[src/rtl/gnr_ctrl_pkg.sv]
// Shared types and helpers for the GNR attractor controller.
// FSM state encoding, default counter width and a saturating increment.
package gnr_ctrl_pkg;

   typedef enum logic [2:0] {
      S_IDLE,
      S_LOAD,
      S_FIND,
      S_PERIOD,
      S_DONE
   } gnr_state_e;

   localparam int GNR_CNT_W = 32;

   // Counters stick at their maximum instead of wrapping back to zero.
   function automatic logic [63:0] sat_inc(input logic [63:0] v, input logic [63:0] max_v);
      return (v >= max_v) ? v : v + 64'd1;
   endfunction

endpackage

[src/rtl/gnr_state_cmp.sv]
// Wide equality compare of the slow and fast node-array state vectors.
module gnr_state_cmp #(
   parameter int N_NODES = 188
) (
   input  logic [N_NODES-1:0] net_s0,
   input  logic [N_NODES-1:0] net_s1,
   output logic               states_eq
);

   assign states_eq = (net_s0 == net_s1);

endmodule

[src/rtl/gnr_attractor_ctrl.sv]
// Floyd cycle-detection sequencer for a GNR node array (load, find, period, done).
// Optional step budget enabled by defining GNR_TIMEOUT_EN.
module gnr_attractor_ctrl
   import gnr_ctrl_pkg::*;
#(
   parameter int N_NODES   = 188,
   parameter int CNT_W     = GNR_CNT_W,
   parameter int MAX_STEPS = 2**20
) (
   input  logic               clk,
   input  logic               rst,
   input  logic               init_valid,
   output logic               init_ready,
   input  logic [N_NODES-1:0] init_data,
   output logic               reset_nos,
   output logic [N_NODES-1:0] init_state,
   output logic               start_s0,
   output logic               start_s1,
   input  logic [N_NODES-1:0] net_s0,
   input  logic [N_NODES-1:0] net_s1,
   output logic               res_valid,
   input  logic               res_ready,
   output logic [CNT_W-1:0]   res_detect,
   output logic [CNT_W-1:0]   res_period,
   output logic [N_NODES-1:0] res_state,
   output logic               res_timeout,
   output logic               busy
);

   localparam logic [63:0] CNT_MAX = (CNT_W >= 64) ? {64{1'b1}} : ((64'd1 << CNT_W) - 64'd1);

   gnr_state_e         state_q, state_d;
   logic [N_NODES-1:0] data_q, data_d;
   logic [CNT_W-1:0]   steps_q, steps_d;
   logic [CNT_W-1:0]   per_q, per_d;
   logic [CNT_W-1:0]   det_q, det_d;
   logic [CNT_W-1:0]   period_q, period_d;
   logic [N_NODES-1:0] rstate_q, rstate_d;
   logic               states_eq;

   gnr_state_cmp #(.N_NODES(N_NODES)) u_cmp (
      .net_s0    (net_s0),
      .net_s1    (net_s1),
      .states_eq (states_eq)
   );

`ifdef GNR_TIMEOUT_EN
   localparam logic [CNT_W:0] BUDGET = (CNT_W+1)'(MAX_STEPS);
   logic             tout_q, tout_d;
   logic [CNT_W:0]   total_pulses;
   logic             budget_hit;
   assign total_pulses = {1'b0, steps_q} + {1'b0, per_q};
   assign budget_hit   = (total_pulses >= BUDGET);
   assign res_timeout  = tout_q;
`else
   assign res_timeout  = 1'b0;
`endif

   always_ff @(posedge clk or posedge rst) begin
      if (rst) begin
         state_q  <= S_IDLE;
         data_q   <= '0;
         steps_q  <= '0;
         per_q    <= '0;
         det_q    <= '0;
         period_q <= '0;
         rstate_q <= '0;
`ifdef GNR_TIMEOUT_EN
         tout_q   <= 1'b0;
`endif
      end else begin
         state_q  <= state_d;
         data_q   <= data_d;
         steps_q  <= steps_d;
         per_q    <= per_d;
         det_q    <= det_d;
         period_q <= period_d;
         rstate_q <= rstate_d;
`ifdef GNR_TIMEOUT_EN
         tout_q   <= tout_d;
`endif
      end
   end

   // The match decision and the start pulses come from the same cycle's compare.
   always_comb begin
      state_d    = state_q;
      data_d     = data_q;
      steps_d    = steps_q;
      per_d      = per_q;
      det_d      = det_q;
      period_d   = period_q;
      rstate_d   = rstate_q;
`ifdef GNR_TIMEOUT_EN
      tout_d     = tout_q;
`endif
      init_ready = 1'b0;
      reset_nos  = 1'b0;
      init_state = '0;
      start_s0   = 1'b0;
      start_s1   = 1'b0;
      res_valid  = 1'b0;

      unique case (state_q)
         S_IDLE: begin
            init_ready = 1'b1;
            if (init_valid) begin
               data_d  = init_data;
               state_d = S_LOAD;
            end
         end
         S_LOAD: begin
            reset_nos  = 1'b1;
            init_state = data_q;
            steps_d    = '0;
            per_d      = '0;
`ifdef GNR_TIMEOUT_EN
            tout_d     = 1'b0;
`endif
            state_d    = S_FIND;
         end
         S_FIND: begin
            if (!steps_q[0] && (|steps_q[CNT_W-1:1]) && states_eq) begin
               det_d   = steps_q;
               per_d   = '0;
               state_d = S_PERIOD;
            end
`ifdef GNR_TIMEOUT_EN
            else if (budget_hit) begin
               det_d    = steps_q;
               period_d = '0;
               rstate_d = net_s1;
               tout_d   = 1'b1;
               state_d  = S_DONE;
            end
`endif
            else begin
               start_s0 = 1'b1;
               start_s1 = 1'b1;
               steps_d  = CNT_W'(sat_inc(64'(steps_q), CNT_MAX));
            end
         end
         S_PERIOD: begin
            if ((|per_q) && states_eq) begin
               period_d = per_q;
               rstate_d = net_s1;
               state_d  = S_DONE;
            end
`ifdef GNR_TIMEOUT_EN
            else if (budget_hit) begin
               det_d    = steps_q;
               period_d = '0;
               rstate_d = net_s1;
               tout_d   = 1'b1;
               state_d  = S_DONE;
            end
`endif
            else begin
               start_s1 = 1'b1;
               per_d    = CNT_W'(sat_inc(64'(per_q), CNT_MAX));
            end
         end
         S_DONE: begin
            res_valid = 1'b1;
            if (res_ready) state_d = S_IDLE;
         end
         default: state_d = S_IDLE;
      endcase
   end

   assign busy       = (state_q != S_IDLE);
   assign res_detect = det_q;
   assign res_period = period_q;
   assign res_state  = rstate_q;

endmodule

[config.mk]
export PLATFORM = asap7
export DESIGN_NAME = gnr_attractor_ctrl
export DESIGN_NICKNAME = d
export VERILOG_FILES = /design/src/rtl/gnr_ctrl_pkg.sv /design/src/rtl/gnr_state_cmp.sv /design/src/rtl/gnr_attractor_ctrl.sv
export SDC_FILE = /design/constraint.sdc
export NUM_CORES = 1
export LEC_CHECK = 0
export BUFFER_PORTS_ARGS = -buffer_cell BUFx2_ASAP7_75t_R
export CELL_PAD_IN_SITES_DETAIL_PLACEMENT = 0
export CELL_PAD_IN_SITES_GLOBAL_PLACEMENT = 1
export CORE_AREA = 1 1 33.6 33.8
export CORNER = TC
export CTS_BUF_LIST = BUFx2_ASAP7_75t_R BUFx4_ASAP7_75t_R BUFx8_ASAP7_75t_R
export DETAILED_ROUTE_END_ITERATION = 8
export DIE_AREA = 0 0 34.6 34.8
export HOLD_SLACK_MARGIN = 2.0
export PLACE_DENSITY = 0.77
export SETUP_SLACK_MARGIN = 50.0
export SLEW_MARGIN = 20
export SYNTH_ARGS = -nofsm -noshare
export SYNTH_HDL_FRONTEND = slang
export SYNTH_SLANG_ARGS = --single-unit
[constraint.sdc]
# times in ps, capacitances in fF
create_clock -name clk -period 1960 [get_ports clk]
set_clock_uncertainty 15 [all_clocks]
set_input_delay 392 -clock clk [delete_from_list [all_inputs] [get_ports clk]]
set_output_delay 392 -clock clk [all_outputs]
set_load 10 [all_outputs]
# ---- Yosys cells after proc, flatten, opt, wreduce, memory -nomap -nowiden
# Index checks and enable logic that the tools add are counted.
dict set report word_totals {
  register_bits 507
  latch_bits 0
  mem_bits_rw 0
  mem_bits_ro 0
  inputBits 568
  out_inout_bits 447
  wordCells 60
  n_memories 0
}
dict set report op_classes {
  n_addsub 2
  multipliers 0
  div_mod_pow 0
  n_lt_le_gt_ge 2
  n_eq_ne 13
  n_shift 0
  muxes 20
  bitwise_logic 0
  reduce_logical 16
}
# operator n
set op_table {}
lappend op_table {{188-bit equality test} 1}
lappend op_table {{188-bit 2-to-1 mux} 1}
lappend op_table {{32-bit 2-to-1 mux} 5}
lappend op_table {{32-bit case mux with 3 select lines} 1}
lappend op_table {{32-bit by 1-bit adder with 32-bit output, second input constant} 2}
lappend op_table {{32-bit >= comparator, second input constant} 2}
lappend op_table {{32-bit case mux with 2 select lines} 1}
lappend op_table {{32-bit OR reduction} 1}
lappend op_table {{31-bit OR reduction} 1}
lappend op_table {{2-bit != test, second input constant} 8}
lappend op_table {{3-bit case mux with 5 select lines} 1}
lappend op_table {{3-bit 2-to-1 mux} 4}
lappend op_table {{4-bit AND reduction} 2}
lappend op_table {{3-bit by 2-bit equality test with 1-bit output, second input constant} 2}
lappend op_table {{1-bit 2-to-1 mux} 6}
lappend op_table {{2-bit AND reduction} 3}
lappend op_table {{3-bit nonzero test} 2}
lappend op_table {{3-bit by 1-bit equality test with 1-bit output, second input constant} 1}
lappend op_table {{3-bit equality test, second input constant} 1}
lappend op_table {{1-bit logical AND} 3}
lappend op_table {{3-bit zero test} 1}
lappend op_table {{3-bit AND reduction} 1}
lappend op_table {{1-bit case mux with 2 select lines} 1}
lappend op_table {{2-bit nonzero test} 1}
lappend op_table {{1-bit zero test} 1}

# ---- Longest topological paths before layout
# Gate-level depths: netlist (run 1).
dict set report depth {
  depth_word 5
  depth_mapped 11
  depth_no_buf 9
}

# ---- Modules after synthesis
# A second synthesis (run 1) with hierarchy kept.
dict set report hier_totals {
  cells_unflattened 2659
  hier_area_um2 389.767
}
# mod n_inst cells_per_inst area_each_um2 seq_area_each_um2
set by_module_without_submodules {}
lappend by_module_without_submodules {gnr_attractor_ctrl 1 2402 353.244 192.194}
lappend by_module_without_submodules {gnr_state_cmp 1 257 36.523 0.000}

# ---- Least setup slack after synthesis (run 1)
# OpenSTA, ideal clock, no wires.
dict set report synth_timing {
  path_kind {input -> output}
  startpoint {input net_s0[130]}
  endpoint {output start_s1}
  arrival_ps 707.2
  t_required_ps 1553.0
  slack_ps 845.8
  stages 7
  path_buffers 0
  cell_sequence {XOR2x2 OR4x1 OR5x1 OR4x1 OR5x1 OA31x2 AO21x1}
}
dict set report synth_between {
  elab_chain_len 4
  word_cells_on_any_way 6
  cone_classes {eq/ne: 1; mux: 3; reduce/logical: 2}
}
# item line
set synth_lines {}
lappend synth_lines {{from (decl)} gnr_attractor_ctrl.sv:19} ;# input logic [N_NODES-1:0] net_s0,
lappend synth_lines {{188-bit equality test (*)} gnr_state_cmp.sv:10} ;# assign states_eq = (net_s0 == net_s1);
lappend synth_lines {{1-bit logical AND, on equally long branches} {gnr_attractor_ctrl.sv:144, gnr_attractor_ctrl.sv:123}}
lappend synth_lines {{1-bit 2-to-1 mux, on equally long branches} {gnr_attractor_ctrl.sv:144, gnr_attractor_ctrl.sv:123}}
lappend synth_lines {{1-bit case mux with 2 select lines (*)} gnr_attractor_ctrl.sv:104} ;# unique case (state_q)
lappend synth_lines {{to (decl)} gnr_attractor_ctrl.sv:18} ;# output logic start_s1,
# Mark *: on every way between the ends. The rest lies on a longest branch, timed or not.

# ---- Final worst setup path (run 1)
dict set report layout_timing {
  startpoint {input net_s1[183]}
  endpoint {output start_s1}
}
dict set report layout_between {
  elab_chain_len 4
  word_cells_on_any_way 6
  cone_classes {eq/ne: 1; mux: 3; reduce/logical: 2}
}
# item line
set layout_lines {}
lappend layout_lines {{from (decl)} gnr_attractor_ctrl.sv:20} ;# input logic [N_NODES-1:0] net_s1,
lappend layout_lines {{188-bit equality test (*)} gnr_state_cmp.sv:10}
lappend layout_lines {{1-bit logical AND, on equally long branches} {gnr_attractor_ctrl.sv:144, gnr_attractor_ctrl.sv:123}}
lappend layout_lines {{1-bit 2-to-1 mux, on equally long branches} {gnr_attractor_ctrl.sv:144, gnr_attractor_ctrl.sv:123}}
lappend layout_lines {{1-bit case mux with 2 select lines (*)} gnr_attractor_ctrl.sv:104}
# Marks and branches as above.

==> flow_metrics.tcl, run 1 <==
set metrics [dict create \
    status "complete, no violations" \
    initial_core_util_pct 36.2 \
    synthCells 2662 \
    grt_use_total_pct 12.4 \
    dp_hpwl_mm 10.3 \
    power.density_mw_per_mm2 1170 \
    grt_pass1_vias 27500 \
    synth_top_cells_by_area "DFFASRHQNx1 (50%), OA21x2 (12%), NAND2x1 (10%), XOR2x2 (6.0%), NOR2x1 (4.6%)" \
    pin_count 1015 \
    die_h_um 34.8 \
    layout-drive-gt1-share_pct 42.8 \
    slew_viol_final 0 \
    end_kind "output port" \
    drv_cap 0 \
    setup_viol 0 \
    cts.path.max_buffers 3 \
    drc 0 \
    final-hold-violation-count 0 \
    first_pass_iters 4 \
    topRoutingLayerUsed "M7" \
    wl_m2_mm 4.46 \
    layout_min_cycle_time_ps 1173 \
    htree_num_levels 3 \
    leakage_nw 468 \
    crit_fanout 5 \
    die_w_um 34.6 \
    overflow 0 \
    cts_buffers 67 \
    avgSynthCellArea_um2 0.144 \
    grt_max_degree 193 \
    root_buffer "BUFx8" \
    drt_wl_total_mm 12.9 \
    required_ps 1553 \
    grt_first_pass_wirelength_mm 18.0 \
    antenna_cells 0 \
    vias 30700 \
    cts_sinks 507 \
    num_rows 121 \
    n_fill_cell 5797 \
    ctsResizeCount 0 \
    setup_tns_ps 0 \
    criticalPathCategory "input pin to output port" \
    netlist.area_leader.share_pct 50.0 \
    reg2reg_slack_ps 1245 \
    ys_ff_latch 507 \
    ir_drop_mv 0.632 \
    portBuffers 1013 \
    drt-initial-drc-count 612 \
    critPathLaunchType "input pin" \
    ys_seq_area_share_pct 50.0 \
    cts_tree "built" \
    layout.nets 4710 \
    synth_area_um2 385 \
    dieArea_mm2 0.00120 \
    place_congestion 0.658 \
    route.m4.wl_mm 1.76 \
    area_delta_synth_final_pct 30.7 \
    relSlewSlack_pct 19.0 \
    rsz0062_at_grt "false" \
    cts_hold_buffers 0 \
    clk_latency_ps 94 \
    viasPerCell 6.83 \
    period_share_pct 59.8 \
    ant_nets 0 \
    path_clk_slew_ps 14 \
    ys.warnings.count 1 \
    tightest_slew_ps 259 \
    coreArea_mm2 0.00106 \
    m3_length_mm 5.29 \
    postCtsSetupBuffers 0 \
    hold_class "flop to flop" \
    finalPower_mw 0.587 \
    synth.largest_area_cell "DFFASRHQNx1" \
    wire_per_inst_um 2.87 \
    synth_cell_types 33 \
    critical_path_arrival_ps 766 \
    fmax_ghz 0.853 \
]
per-stage QoR:
step	utilization (%)	setup WS (ps)	cell area (µm²)	hold WS (ps)	instances
final	47.2	787	503	48.4	4492
after global routing	47.2	768	503	50.2	4492
after CTS	46.9	776	499	48.3	4482
after detailed placement	45.3	776	481	48.6	4366
after global placement	45.3	782	481	47.5	4366
after floorplan	-	137	407	45.2	3168
final cells by class:
class                      count  area (µm²)  area share (%)
sequential                   507         192            38.2
multi-input combinational   1623         165            32.8
timing repair buffer        1043        80.0            15.9
tie                          508        22.2            4.42
inverter                     392        17.2            3.42
clock buffer                 104        16.5            3.28
tap                          303        8.84            1.76
clock inverter                12       0.889           0.177
worst paths after layout:
kind	from	endpoint	cells after the start
setup / recovery	net_s1[183]	start_s1	9
hold / removal	steps_q[2]	steps_q[2]	1
setup reg to reg	per_q[4]	res_state[180]	9
hold reg to reg	steps_q[2]	steps_q[2]	1
max in group asynchronous	rst	res_state[35]	5
min in group asynchronous	rst	data_q[85]	2
metal layers:
layer / up-vias / global-route usage (%)
M7: - / 0
M4: 911 / 6.67
M3: 2316 / 20.8
M2: 16500 / 26.8
M1: 10900 / -
M6: 2 / 0
M5: 10 / 8.11
synth_stat cells, drive strengths merged:
| library cell | n |
|---|---|
| AOI211 | 1 |
| OR2 | 18 |
| AND3 | 33 |
| INV | 392 |
| NOR3 | 4 |
| OR5 | 14 |
| OR3 | 36 |
| BUF | 138 |
| TIELO | 1 |
| AO21 | 73 |
| OAI21 | 16 |
| AND4 | 20 |
| AND2 | 10 |
| XOR2 | 144 |
| OA31 | 1 |
| AO32 | 2 |
| TIEHI | 1 |
| OA211 | 1 |
| AO22 | 23 |
| DFFASRHQN | 507 |
| NOR2 | 204 |
| AND5 | 7 |
| NAND2 | 460 |
| OA21 | 456 |
| AO221 | 6 |
| AOI21 | 5 |
| OR4 | 69 |
| OA22 | 1 |
| OAI22 | 19 |
cells in the final DEF, fill, tap and decap left out, types with 2 or more instances in the layout:
cell type / count
BUFx2: 1030
DFFASRHQNx1: 507
TIEHIx1: 507
NAND2x1: 460
OA21x2: 456
INVx1: 391
NOR2x1: 204
XOR2x2: 144
BUFx8: 87
AO21x1: 73
OR4x1: 69
OR3x1: 36
AND3x1: 33
AO22x1: 22
AND4x1: 20
OAI22x1: 19
OR2x2: 18
OAI21x1: 16
OR5x1: 14
BUFx3: 13
AND2x2: 10
BUFx24: 8
AND5x1: 7
AO221x1: 6
INVx2: 6
BUFx6f: 6
AOI21x1: 5
NOR3x1: 4
INVx3: 3
BUFx10: 3
AO32x1: 2
INVx4: 2
INVx6: 2
sequential cells by signal, indices dropped and copies added, names as in the netlist:
signal      flops
data_q        188
res_period     32
res_state     188
steps_q        32
per_q          32
res_detect     32
state_q         3
critical path, stage by stage:
cell and delay [ps]:
BUFx2 18, XOR2x2 35, OR4x1 42, OR4x1 38
OR4x1 38, OR5x1 75, OR3x1 52, AO21x1 26
BUFx2 35
logic make-up (layout without fill, tap and decap cells):
logic type / after synthesis / after routing / share of synthesized area, %
simple gates: 875 / 875 / 20.5
compound gates: 604 / 604 / 16.4
buf+inv: 530 / 1551 / 7.16
flops: 507 / 507 / 50.0
xor+xnor: 144 / 144 / 6.00
other cells: 2 / 508 / 0.0227
power by group:
| group | total, mW | internal [mW] | switching [mW] |
|---|---|---|---|
| Clock | 0.278 | 0.160 | 0.118 |
| Combinational | 0.0593 | 0.0286 | 0.0304 |
| Sequential | 0.250 | 0.250 | 0 |
| Total | 0.587 | 0.438 | 0.148 |
Note: power is estimated with default switching activity, not from simulation.
==> run 2, diff against run 1 <==
--- a/config.mk
+++ b/config.mk
@@ -8,13 +8,13 @@
 export BUFFER_PORTS_ARGS = -buffer_cell BUFx2_ASAP7_75t_R
 export CELL_PAD_IN_SITES_DETAIL_PLACEMENT = 0
 export CELL_PAD_IN_SITES_GLOBAL_PLACEMENT = 1
-export CORE_AREA = 1 1 33.6 33.8
+export CORE_MARGIN = 1
+export CORE_UTILIZATION = 37
 export CORNER = TC
 export CTS_BUF_LIST = BUFx2_ASAP7_75t_R BUFx4_ASAP7_75t_R BUFx8_ASAP7_75t_R
 export DETAILED_ROUTE_END_ITERATION = 8
-export DIE_AREA = 0 0 34.6 34.8
 export HOLD_SLACK_MARGIN = 2.0
-export PLACE_DENSITY = 0.77
+export PLACE_DENSITY = 0.81
 export SETUP_SLACK_MARGIN = 50.0
 export SLEW_MARGIN = 20
 export SYNTH_ARGS = -nofsm -noshare
==> constraint.sdc (replaced) <==
# times in ps, capacitances in fF
create_clock -name clk -period 960 [get_ports clk]
set_clock_uncertainty 15 [all_clocks]
set_input_delay 192 -clock clk [delete_from_list [all_inputs] [get_ports clk]]
set_output_delay 192 -clock clk [all_outputs]
set_load 10 [all_outputs]
==> run 2 against run 1 <==
Sequential share of layout area up 0.12 points. Wire length up 0.15%. Clock power up 94%. First-iteration DRC count up 12%. Worst hold slack better by 0.13 ps. Register-to-register slack worse by 870 ps. Global-route usage up 0.39 points. Setup slack worse by 600 ps. Flip-flop and latch count unchanged. Final cell count down 0.13%. Critical path type unchanged. Critical endpoint unchanged.
==> flow_metrics.tcl, run 2 (synthesis gave the netlist of run 1 again) <==
set metrics [dict create \
    status "complete, no violations" \
    postCtsSetupBuffers 0 \
    instances_no_fill 4486 \
    place_congestion 0.628 \
    grt_max_degree 177 \
    required_ps 753 \
    drc 0 \
    first_pass_iters 4 \
    setup_viol 0 \
    criticalPathCategory "input pin to output port" \
    cp_num_buf_inv 2 \
    setup_tns_ps 0 \
    cts_sinks 507 \
    timing.rr.start "per_q[0]" \
    viasPerCell 6.89 \
    tightest_slew_ps 303 \
    crit_family "simple AND/OR/NAND/NOR gates" \
    path_clk_slew_ps 15 \
    critPathLaunchType "input pin" \
    ant_nets 0 \
    critPathSlowestCell "OR5x1" \
    root_buffer "BUFx8" \
    final_cell_mix "BUFx2 (1041), DFFASRHQNx1 (507), TIEHIx1 (507)" \
    area_delta_synth_final_pct 30.3 \
    grt_use_total_pct 12.8 \
    crit_fanout 5 \
    dp_hpwl_mm 10.4 \
    coreArea_mm2 0.00103 \
    path_common_cell "OR4x1" \
    critical_path_arrival_ps 564 \
    worstReg2RegEnd "per_q[20]" \
    grt_first_pass_wirelength_mm 18.1 \
    num_rows 119 \
    die_w_um 34.2 \
    layout.nets 4707 \
    rr_worst_depth 10 \
    clk_latency_ps 93 \
    overflow 0 \
    min_to "steps_q[2]" \
    fmax_ghz 1.30 \
    grt_pass1_vias 27500 \
    portBuffers 1013 \
    ir_drop_mv 1.20 \
    initial_core_util_pct 37.2 \
    final_cell_area_um2 501 \
    route.m4.wl_mm 1.85 \
    pin_count 1015 \
    hold_depth 1 \
    drt-initial-drc-count 685 \
    slowest_delay_ps 73 \
    antenna_cells 0 \
    cts_hold_buffers 0 \
    drt_wl_total_mm 12.9 \
    die_h_um 34.2 \
    dieArea_mm2 0.00117 \
    post_dp_cell_area_um2 482 \
    leakage_nw 462 \
    min_from "steps_q[2]" \
    n_fill_cell 5581 \
    cts_buffers 66 \
    layout-drive-gt1-share_pct 42.8 \
    layout_min_cycle_time_ps 771 \
    ctsResizeCount 0 \
    end_kind "output port" \
    reg2reg_slack_ps 371 \
    dp.cells 4364 \
    power.density_mw_per_mm2 2340 \
    wl_m2_mm 4.43 \
    vias 30900 \
    slew_viol_final 0 \
    crit_chain "BUFx2 > XOR2x2 > OR4x1 > OR4x1 > OR4x1 > OR5x1 > OR3x1 > AO21x1 > BUFx2" \
    period_share_pct 80.3 \
    hold_class "flop to flop" \
    htree_num_levels 3 \
    relSlewSlack_pct 5.31 \
    cts_tree "built" \
    rsz0062_at_grt "false" \
    final-hold-violation-count 0 \
    cts.path.max_buffers 3 \
    wire_per_inst_um 2.88 \
    drv_cap 0 \
    m3_length_mm 5.17 \
    layout_commonest_cell "BUFx2" \
]
[run 2: cell types whose count changed in the layout (fill, tap and decap cells not counted)]
cell,delta
BUFx2,+11
INVx8,+1
CKINVDCx6p67,+1
INVx6,-1
BUFx24,-3
BUFx8,-12
INVx3,-1
BUFx3,-4
BUFx10,+2
INVx4,+1
BUFx6f,+3
CKINVDCx8,+1
[run 2: layout make-up]
cell class | instances | area, µm² | share of cell area (%)
Sequential cell | 507 | 192 | 38.4
Multi-Input combinational cell | 1623 | 165 | 32.9
Clock buffer | 103 | 15.2 | 3.03
Tap cell | 298 | 8.69 | 1.73
Tie cell | 508 | 22.2 | 4.44
Clock inverter | 14 | 1.55 | 0.308
Inverter | 392 | 17.2 | 3.44
Timing Repair Buffer | 1041 | 79.2 | 15.8
[run 2: worst reg2reg max path, delay by kind of cell (launching register included)]
family                 cells  stage delay [ps]
buffers and inverters      2               69
DFF                        1               80
and+or+nand+nor            7              382
AOI/OAI and AO/OA          1               24
[run 2: worst max-delay path by stage]
stage | start | endpoint | slack (ps) | cells after the start
CTS | net_s1[183] | start_s1 | 179 | 9
finish | net_s1[183] | start_s1 | 189 | 9
detailed placement | net_s1[183] | start_s1 | 179 | 9
floorplan | rst | data_q[0] | 52 | 1
global route | net_s1[183] | start_s1 | 173 | 9
global placement | net_s1[183] | start_s1 | 184 | 9
[run 2: per-stage QoR]
stage / power [mW] / hold WS, ps / worst slack, ps / utilization (%)
2_1_floorplan: 0.591 / 45.2 / 52.2 / -
3_3_place_gp: 0.642 / 47.7 / 184 / 46.6
3_5_place_dp: 0.642 / 48.3 / 179 / 46.6
4_1_cts: 1.17 / 48.0 / 179 / 48.2
5_1_grt: 1.21 / 51.4 / 173 / 48.4
6_report: 1.17 / 48.5 / 189 / 48.4
[run 2: report_power, final]
| group | total (mW) | switching, mW | internal, mW |
|---|---|---|---|
| Clock | 0.538 | 0.240 | 0.298 |
| Sequential | 0.510 | 0 | 0.510 |
| Combinational | 0.123 | 0.0629 | 0.0595 |
| Total | 1.17 | 0.303 | 0.868 |
[run 2: metal layers]
metal	GRT usage [%]	share of wire, %
M6	0.255	0.24
M3	20.9	40
M4	7.42	14
M2	27.6	34
M7	0	0.0077
M5	8.48	11
==> run 3, diff against run 2 <==
==> constraint.sdc (replaced) <==
# times in ps, capacitances in fF
create_clock -name clk -period 700 [get_ports clk]
set_clock_uncertainty 15 [all_clocks]
set_input_delay 140 -clock clk [delete_from_list [all_inputs] [get_ports clk]]
set_output_delay 140 -clock clk [all_outputs]
set_load 10 [all_outputs]
==> run 3 against run 2 <==
Critical endpoint is now init_state[129]. Power increased by 40%. Utilization up 0.38 points. Critical path depth decreased by 3. Global-route usage is 0.11 points higher. First-iteration DRC count up 7.3%. Critical path type is now flop to output port.
==> flow_metrics.tcl, run 3 (synthesis gave the netlist of run 1 again) <==
set metrics [dict create \
    status "complete, no violations" \
    crit_family "buffers and inverters" \
    drt_wl_total_mm 13.0 \
    final_cell_area_um2 505 \
    required_ps 545 \
    crit_start "state_q[2]" \
    drv_cap 0 \
    dp_hpwl_mm 10.5 \
    tightest_slew_ps 217 \
    area_delta_synth_final_pct 31.3 \
    worstSetupPathDepth 6 \
    die_h_um 34.2 \
    leakage_nw 474 \
    drt-initial-drc-count 735 \
    dieArea_mm2 0.00117 \
    critical_path_arrival_ps 490 \
    period_share_pct 92.2 \
    rr_worst_depth 10 \
    cts.path.max_buffers 3 \
    path_common_cell "BUFx24" \
    overflow 0 \
    path_clk_slew_ps 16 \
    worstReg2RegEnd "steps_q[5]" \
    grt_use_total_pct 12.9 \
    pin_count 1015 \
    post_dp_cell_area_um2 484 \
    timing.rr.start "steps_q[1]" \
    final_util_pct 48.8 \
    slew_viol_final 0 \
    fmax_ghz 1.55 \
    m4_usage_pct 8.09 \
    final-hold-violation-count 0 \
    coreArea_mm2 0.00103 \
    portBuffers 1013 \
    cts_sinks 507 \
    layout_min_cycle_time_ps 645 \
    final_cell_mix "BUFx2 (1013), DFFASRHQNx1 (507), TIEHIx1 (507)" \
    layout.nets 4732 \
    die_w_um 34.2 \
    initial_core_util_pct 37.2 \
    cp_num_buf_inv 4 \
    crit_chain "INVx1 > OR3x2 > BUFx24 > BUFx24 > NOR2x1 > BUFx2" \
    root_buffer "BUFx8" \
    power.density_mw_per_mm2 3240 \
    viasPerCell 6.90 \
    hold_class "input pin to asynchronous set/reset pin" \
    setup_tns_ps 0 \
    grt_pass1_vias 27700 \
    cts_tree "built" \
    htree_num_levels 3 \
    layout-drive-gt1-share_pct 43.1 \
    critPathSlowestCell "DFFASRHQNx1" \
    antenna_cells 0 \
    cts_hold_buffers 0 \
    n_fill_cell 5588 \
    first_pass_iters 4 \
    grt_util_m2_pct 27.5 \
    rsz0062_at_grt "false" \
    grt_first_pass_wirelength_mm 18.2 \
    grt_util_m3_pct 21.6 \
    layout_commonest_cell "BUFx2" \
    ir_drop_mv 1.63 \
    crit_end "init_state[129]" \
    crit_fanout 81 \
    ant_nets 0 \
    critPathLaunchType "flop" \
    clk_latency_ps 93 \
    setup_viol 0 \
    end_kind "output port" \
    relSlewSlack_pct 32.3 \
    place_congestion 0.630 \
    reg2reg_slack_ps 158 \
    criticalPathCategory "flop to output port" \
    cts_buffers 66 \
    vias 31100 \
    slowest_delay_ps 72 \
    grt_max_degree 146 \
    wire_per_inst_um 2.89 \
    drc 0 \
    num_rows 119 \
    top_usage_layer "M2" \
]
run 3: report_power, final:
group          total [mW]  switching (mW)  internal, mW
combinational       0.168          0.0870        0.0805
clock               0.771           0.324         0.446
sequential          0.699               0         0.699
total                1.64           0.411          1.23
run 3: metrics by stage:
stage / worst slack [ps] / total power [mW] / cells / hold WS (ps)
finish: 54.9 / 1.64 / 4508 / 46.0
global route: 50.6 / 1.68 / 4508 / 40.1
CTS: 50.8 / 1.64 / 4495 / 43.1
detailed placement: 19.7 / 0.882 / 4379 / 49.0
global placement: 24.7 / 0.882 / 4379 / 49.2
floorplan: 82.2 / 0.805 / 3168 / 45.2
run 3: worst min-delay path by stage:
| stage | start | end |
|---|---|---|
| after floorplan | steps_q[2] | steps_q[2] |
| after global placement | steps_q[2] | steps_q[2] |
| after detailed placement | steps_q[2] | steps_q[2] |
| after CTS | init_data[54] | data_q[54] |
| after global routing | rst | data_q[4] |
| final | rst | data_q[4] |
run 3: area by class of cell:
type	instances	area, µm²	area share (%)
Tap cell	298	8.69	1.72
Clock inverter	7	0.569	0.113
Inverter	392	17.3	3.42
Clock buffer	107	16.6	3.28
Timing Repair Buffer	1066	82.5	16.3
Sequential cell	507	192	38.1
Multi-Input combinational cell	1623	165	32.6
Tie cell	508	22.2	4.40
run 3: worst register-to-register path, stage by stage, from the launching register on:
cell         delay (ps)
DFFASRHQNx1          78
OR4x1                55
OR5x1                65
OR5x1                55
OR3x1                43
OR3x1                51
OA21x2               39
AO21x1               26
BUFx6f               28
AO21x1               52
NAND2x1              13
run 3: what timing repair did:
item                                   in CTS  in global routing
setup buffers                               2                  6
setup endpoints to repair                   1                 70
endpoints found under the hold margin       0                  0
pin swaps                                   4                  6
gates resized for setup                     3                 23
run 3: per-layer routing:
metal | share of wire [%] | wire, µm
M7 | 0 | 0
M4 | 16 | 2050
M2 | 33 | 4300
M3 | 41 | 5320
M6 | 0.038 | 5
M5 | 10 | 1340
